==> src/rtl/nibble_serial_adder.sv <==
// nibble_serial_adder: WIDTH-bit adder that adds one 4-bit nibble per clock,
// starting at the LSB. A single 4-bit ripple-carry adder is reused on every
// step. A registered carry links each nibble to the next one.
// Handshakes use valid/ready on both sides. out_valid, in_ready and busy come
// straight from registers, so no input reaches an output combinationally.

// 4-bit ripple-carry adder: the one adder stage that the sequencer reuses
module nibble_serial_adder_rca (
    input  logic [3:0] a,
    input  logic [3:0] b,
    input  logic       cin,
    output logic [3:0] sum,
    output logic       cout
);

    logic [4:0] carry_s;

    // Ripple the carry through four full-adder bit slices
    always_comb begin
        carry_s    = 5'b00000;
        sum        = 4'b0000;
        carry_s[0] = cin;
        for (int i = 0; i < 4; i++) begin
            sum[i]       = a[i] ^ b[i] ^ carry_s[i];
            carry_s[i+1] = (a[i] & b[i]) | (carry_s[i] & (a[i] ^ b[i]));
        end
        cout = carry_s[4];
    end

endmodule

module nibble_serial_adder #(
    parameter int WIDTH = 8
) (
    input  logic             clk,
    input  logic             rst,
    input  logic             in_valid,
    output logic             in_ready,
    input  logic [WIDTH-1:0] a,
    input  logic [WIDTH-1:0] b,
    input  logic             cin,
    output logic             out_valid,
    input  logic             out_ready,
    output logic [WIDTH-1:0] sum,
    output logic             cout,
    output logic             ovf,
    output logic             busy
);

    localparam int NIBBLES = WIDTH / 4;
    localparam int IDXW    = (NIBBLES > 1) ? $clog2(NIBBLES) : 1;
    localparam logic [IDXW-1:0] LAST_IDX = IDXW'(NIBBLES - 1);
    localparam logic [IDXW-1:0] IDX_ONE  = IDXW'(1);
    localparam logic [IDXW-1:0] IDX_ZERO = IDXW'(0);

    typedef enum logic [1:0] {
        IDLE = 2'd0,
        CALC = 2'd1,
        DONE = 2'd2
    } state_t;

    state_t           state_r;
    logic [WIDTH-1:0] a_r;
    logic [WIDTH-1:0] b_r;
    logic             carry_r;
    logic [IDXW-1:0]  idx_r;
    logic [WIDTH-1:0] sum_r;
    logic             cout_r;
    logic             ovf_r;
    logic             in_ready_r;
    logic             out_valid_r;
    logic             busy_r;

    logic [3:0]       rca_a_s;
    logic [3:0]       rca_b_s;
    logic [3:0]       rca_sum_s;
    logic             rca_cout_s;

    // Select the nibble that the current step works on from the latched operands
    always_comb begin
        rca_a_s = a_r[{idx_r, 2'b00} +: 4];
        rca_b_s = b_r[{idx_r, 2'b00} +: 4];
    end

    nibble_serial_adder_rca u_rca (
        .a    (rca_a_s),
        .b    (rca_b_s),
        .cin  (carry_r),
        .sum  (rca_sum_s),
        .cout (rca_cout_s)
    );

    // Sequencer: accept operands, step through the nibbles, hold the result until it is taken
    always_ff @(posedge clk or posedge rst) begin
        if (rst) begin
            state_r     <= IDLE;
            a_r         <= {WIDTH{1'b0}};
            b_r         <= {WIDTH{1'b0}};
            carry_r     <= 1'b0;
            idx_r       <= IDX_ZERO;
            sum_r       <= {WIDTH{1'b0}};
            cout_r      <= 1'b0;
            ovf_r       <= 1'b0;
            in_ready_r  <= 1'b1;
            out_valid_r <= 1'b0;
            busy_r      <= 1'b0;
        end else begin
            case (state_r)
                IDLE: begin
                    if (in_valid && in_ready_r) begin
                        a_r        <= a;
                        b_r        <= b;
                        carry_r    <= cin;
                        idx_r      <= IDX_ZERO;
                        in_ready_r <= 1'b0;
                        busy_r     <= 1'b1;
                        state_r    <= CALC;
                    end else begin
                        state_r    <= IDLE;
                    end
                end
                CALC: begin
                    sum_r[{idx_r, 2'b00} +: 4] <= rca_sum_s;
                    carry_r                    <= rca_cout_s;
                    idx_r                      <= idx_r + IDX_ONE;
                    if (idx_r == LAST_IDX) begin
                        cout_r      <= rca_cout_s;
                        // The top nibble's sum bit 3 is the new result MSB
                        ovf_r       <= (a_r[WIDTH-1] == b_r[WIDTH-1]) &
                                       (rca_sum_s[3] != a_r[WIDTH-1]);
                        out_valid_r <= 1'b1;
                        state_r     <= DONE;
                    end else begin
                        state_r     <= CALC;
                    end
                end
                DONE: begin
                    if (out_ready) begin
                        out_valid_r <= 1'b0;
                        busy_r      <= 1'b0;
                        in_ready_r  <= 1'b1;
                        state_r     <= IDLE;
                    end else begin
                        state_r     <= DONE;
                    end
                end
                default: begin
                    state_r     <= IDLE;
                    in_ready_r  <= 1'b1;
                    out_valid_r <= 1'b0;
                    busy_r      <= 1'b0;
                end
            endcase
        end
    end

    assign in_ready  = in_ready_r;
    assign out_valid = out_valid_r;
    assign busy      = busy_r;
    assign sum       = sum_r;
    assign cout      = cout_r;
    assign ovf       = ovf_r;

endmodule

==> config.mk <==
export PLATFORM = asap7
export DESIGN_NAME = nibble_serial_adder
export DESIGN_NICKNAME = d
export VERILOG_FILES = /design/src/rtl/nibble_serial_adder.sv
export SDC_FILE = /design/constraint.sdc
export NUM_CORES = 1
export LEC_CHECK = 0
export BUFFER_PORTS_ARGS = -buffer_cell BUFx2_ASAP7_75t_R
export CORE_MARGIN = 0.5
export CORE_UTILIZATION = 50
export CORNER = WC
export CTS_BUF_LIST = BUFx4_ASAP7_75t_R BUFx8_ASAP7_75t_R BUFx16f_ASAP7_75t_R
export DETAILED_ROUTE_END_ITERATION = 8
export PLACE_DENSITY = 0.77
export SETUP_SLACK_MARGIN = 5.0
export SLEW_MARGIN = 10
export SYNTH_ARGS = -nofsm -noshare
export SYNTH_HDL_FRONTEND = slang
export SYNTH_SLANG_ARGS = --single-unit
==> constraint.sdc <==
# times in ps, capacitances in fF
create_clock -name clk -period 684 [get_ports clk]
set_input_delay 171 -clock clk [delete_from_list [all_inputs] [get_ports clk]]
set_output_delay 171 -clock clk [all_outputs]
set_load 2 [all_outputs]
==> results.cfg <==
[logic_synthesis]
synthCells = 155
post_synth.cell_area_avg_um2 = 0.152
synth_top_area_share_pct = 53.1
syn_area_um2 = 23.6
synth_top_area_cell = DFFASRHQNx1
ys.warnings.count = 1
synth-seq-cells = 33
ys_types = 22
ys_top_cells_by_area = DFFASRHQNx1 (53%), OA21x2 (10%), NAND2x1 (9.6%)
yosysSeqAreaShare_pct = 53.1

[place]
place_hpwl_um = 267
portBuffers = 33
gp_congestion = 0.487

[finish]
syn2layout_area_growth_pct = 23.5
fillCellCount = 249
antenna_cells = 0
fin_nets = 248
drive_above_1_share_pct = 37.2

[critical_path]
worst-setup-path-type = flip-flop to flip-flop
path_max_fanout = 8
start_kind = flip-flop
cp_data_required_time_ps = 732
end_kind = flip-flop
cp.arrival_ps = 676
r2r_setup_slack_ps = 56

[sta]
period_share_pct = 91.9
max_freq_mhz = 1590
worst_slew_pin_slew_ps = 218
slew_viol_final = 0
fin_crit_ps = 628
final_hold_viol_count = 0
finalSetupViolCount = 0
rsz0062_at_grt = false
fin_setup_tns_ps = 0
fin_skew_ps = 4.12
max-slew-margin-rel_pct = 31.9

[grt]
gr-usage-all-layers_pct = 8.13
grt_overflow = 0
grt_pass1_vias = 1408
grt_max_degree = 34
grt_pass1_wl_um = 605

[flow_run]
maxCapViolations = 0

[cts]
post-cts-setup-buffers = 0
clk_latency_ps = 76
clk_pin_slew_ps = 29
clock_tree.buffer_depth = 2
cts-resized-gates = 0
cts_root_buffer = BUFx4
h-tree-depth = 2
cts_hold_buf = 0
numCtsBuffers = 5
cts_tree = built
cts.sinks = 33

[run_status]
status = finished, final reports clean

[routing]
drtAntennaViolNets = 0
wl_m4_um = 24
vias_per_cell = 5.30
vias = 1448
drtIter0Drc = 26
firstDrtPassIters = 2
wl_m3_um = 160
drc = 0
wl_m2_um = 144
wirelength_um = 343
post_drt_wl_per_cell_um = 1.26

[worst_hold_path]
hold_class = flip-flop to flip-flop

[pwr]
p_total_w = 0.000256
max-vdd-ir-drop_uv = 1890
leakagePower_nw = 243
power.density_mw_per_mm2 = 8800

[floorplanning]
dieArea_um2 = 61.9
core-area_um2 = 45.9
start_util_pct = 51.3
die_height_um = 7.87
fp.dieW_um = 7.87
io_pins = 34
rows = 25
-- layout by cell type, fill, tap and decap left out, types with 2 or more instances in the layout --
master	n
TIEHIx1	33
AOI21x1	7
OR3x1	3
AO21x1	8
OAI21x1	2
AND4x1	2
BUFx2	36
NAND2x1	26
AND3x1	2
FAx1	4
BUFx4	6
DFFASRHQNx1	33
INVx1	18
AND2x2	9
INVx2	4
OA21x2	24
-- state kept, by name, indices dropped and copies added, names as in the netlist --
signal	cells
a_r	8
b_r	8
sum	8
state_r	2
busy	1
carry_r	1
cout	1
idx_r	1
in_ready	1
out_valid	1
ovf	1
-- metrics by stage --
stage          worst slack (ps)  cell area [µm²]  util, %  hold slack, ps  std cells
2_1_floorplan              4.62             25.0        -            80.7        187
4_1_cts                    48.9             29.1     63.4            85.2        273
5_1_grt                    20.4             29.1     63.4            87.4        273
6_report                   55.7             29.1     63.4            85.6        273
3_3_place_gp               66.2             28.3     61.7            85.0        266
3_5_place_dp               50.9             28.3     61.7            85.5        266
-- cells by family (layout without fill, tap and decap cells) --
kind of cell	after synthesis	in the layout	share of synthesized area, %
flops	33	33	53.1
other cells	1	33	0.186
compound gates	43	43	18.9
fa+ha+maj	4	4	3.46
simple gates	45	45	16.9
buf+inv	29	65	7.42
-- worst paths after layout --
| check | from | to | cells after the start |
|---|---|---|---|
| max | idx_r | ovf | 12 |
| max in group asynchronous | rst | in_ready | 2 |
| min | ovf | ovf | 1 |
| min in group asynchronous | rst | sum[6] | 2 |
| min reg2reg | ovf | ovf | 1 |
| max reg2reg | idx_r | ovf | 12 |
-- final cells by class --
type / instances / area (µm²) / share of cell area (%)
sequential: 33 / 12.5 / 43.0
multi-input combinational: 92 / 9.27 / 31.8
timing repair buffer: 36 / 2.62 / 9.01
tap: 50 / 1.46 / 5.01
tie: 33 / 1.44 / 4.96
inverter: 22 / 1.02 / 3.51
clock buffer: 7 / 0.787 / 2.70
-- synthesized netlist by cell type --
library cell and n:
DFFASRHQNx1 33, OA21x2 24, AND2x2 9, OR3x1 3, AO21x1 8, BUFx6f 3
OA211x2 1, BUFx2 3, INVx1 19, AOI22x1 1, TIEHIx1 1, AND4x1 2
AOI21x1 7, NAND2x1 26, OR2x2 1, OAI21x1 2, BUFx3 1, INVx2 3
AND3x1 2, OR4x2 1, NOR2x1 1, FAx1 4
-- power breakdown --
group / internal (W) / leakage (nW) / switching [W] / total (W)
registers: 0.0000793 / 86.1 / 0.0000164 / 0.0000958
clock network: 0.0000161 / 13.2 / 0.0000134 / 0.0000296
logic: 0.0000654 / 144 / 0.0000651 / 0.000131
-- critical path, stage by stage, from the launching register on --
cell and delay, ps:
DFFASRHQNx1 121, INVx2 48, AO21x1 48, FAx1 42
FAx1 41, INVx1 28, FAx1 33, INVx1 27
FAx1 71, INVx1 22, OR3x1 44, OA211x2 55
AOI21x1 19
-- routing by layer --
metal | track usage [%] | share of wire [%] | up-vias
M1 | - | - | 584
M2 | 19.2 | 42 | 785
M3 | 15.0 | 47 | 61
M4 | 3.29 | 7.0 | 18
M5 | 2.87 | 3.5 | 0
M6 | 0 | 0 | 0
M7 | 0 | 0 | -
Note: power is estimated with default switching activity, not from simulation.
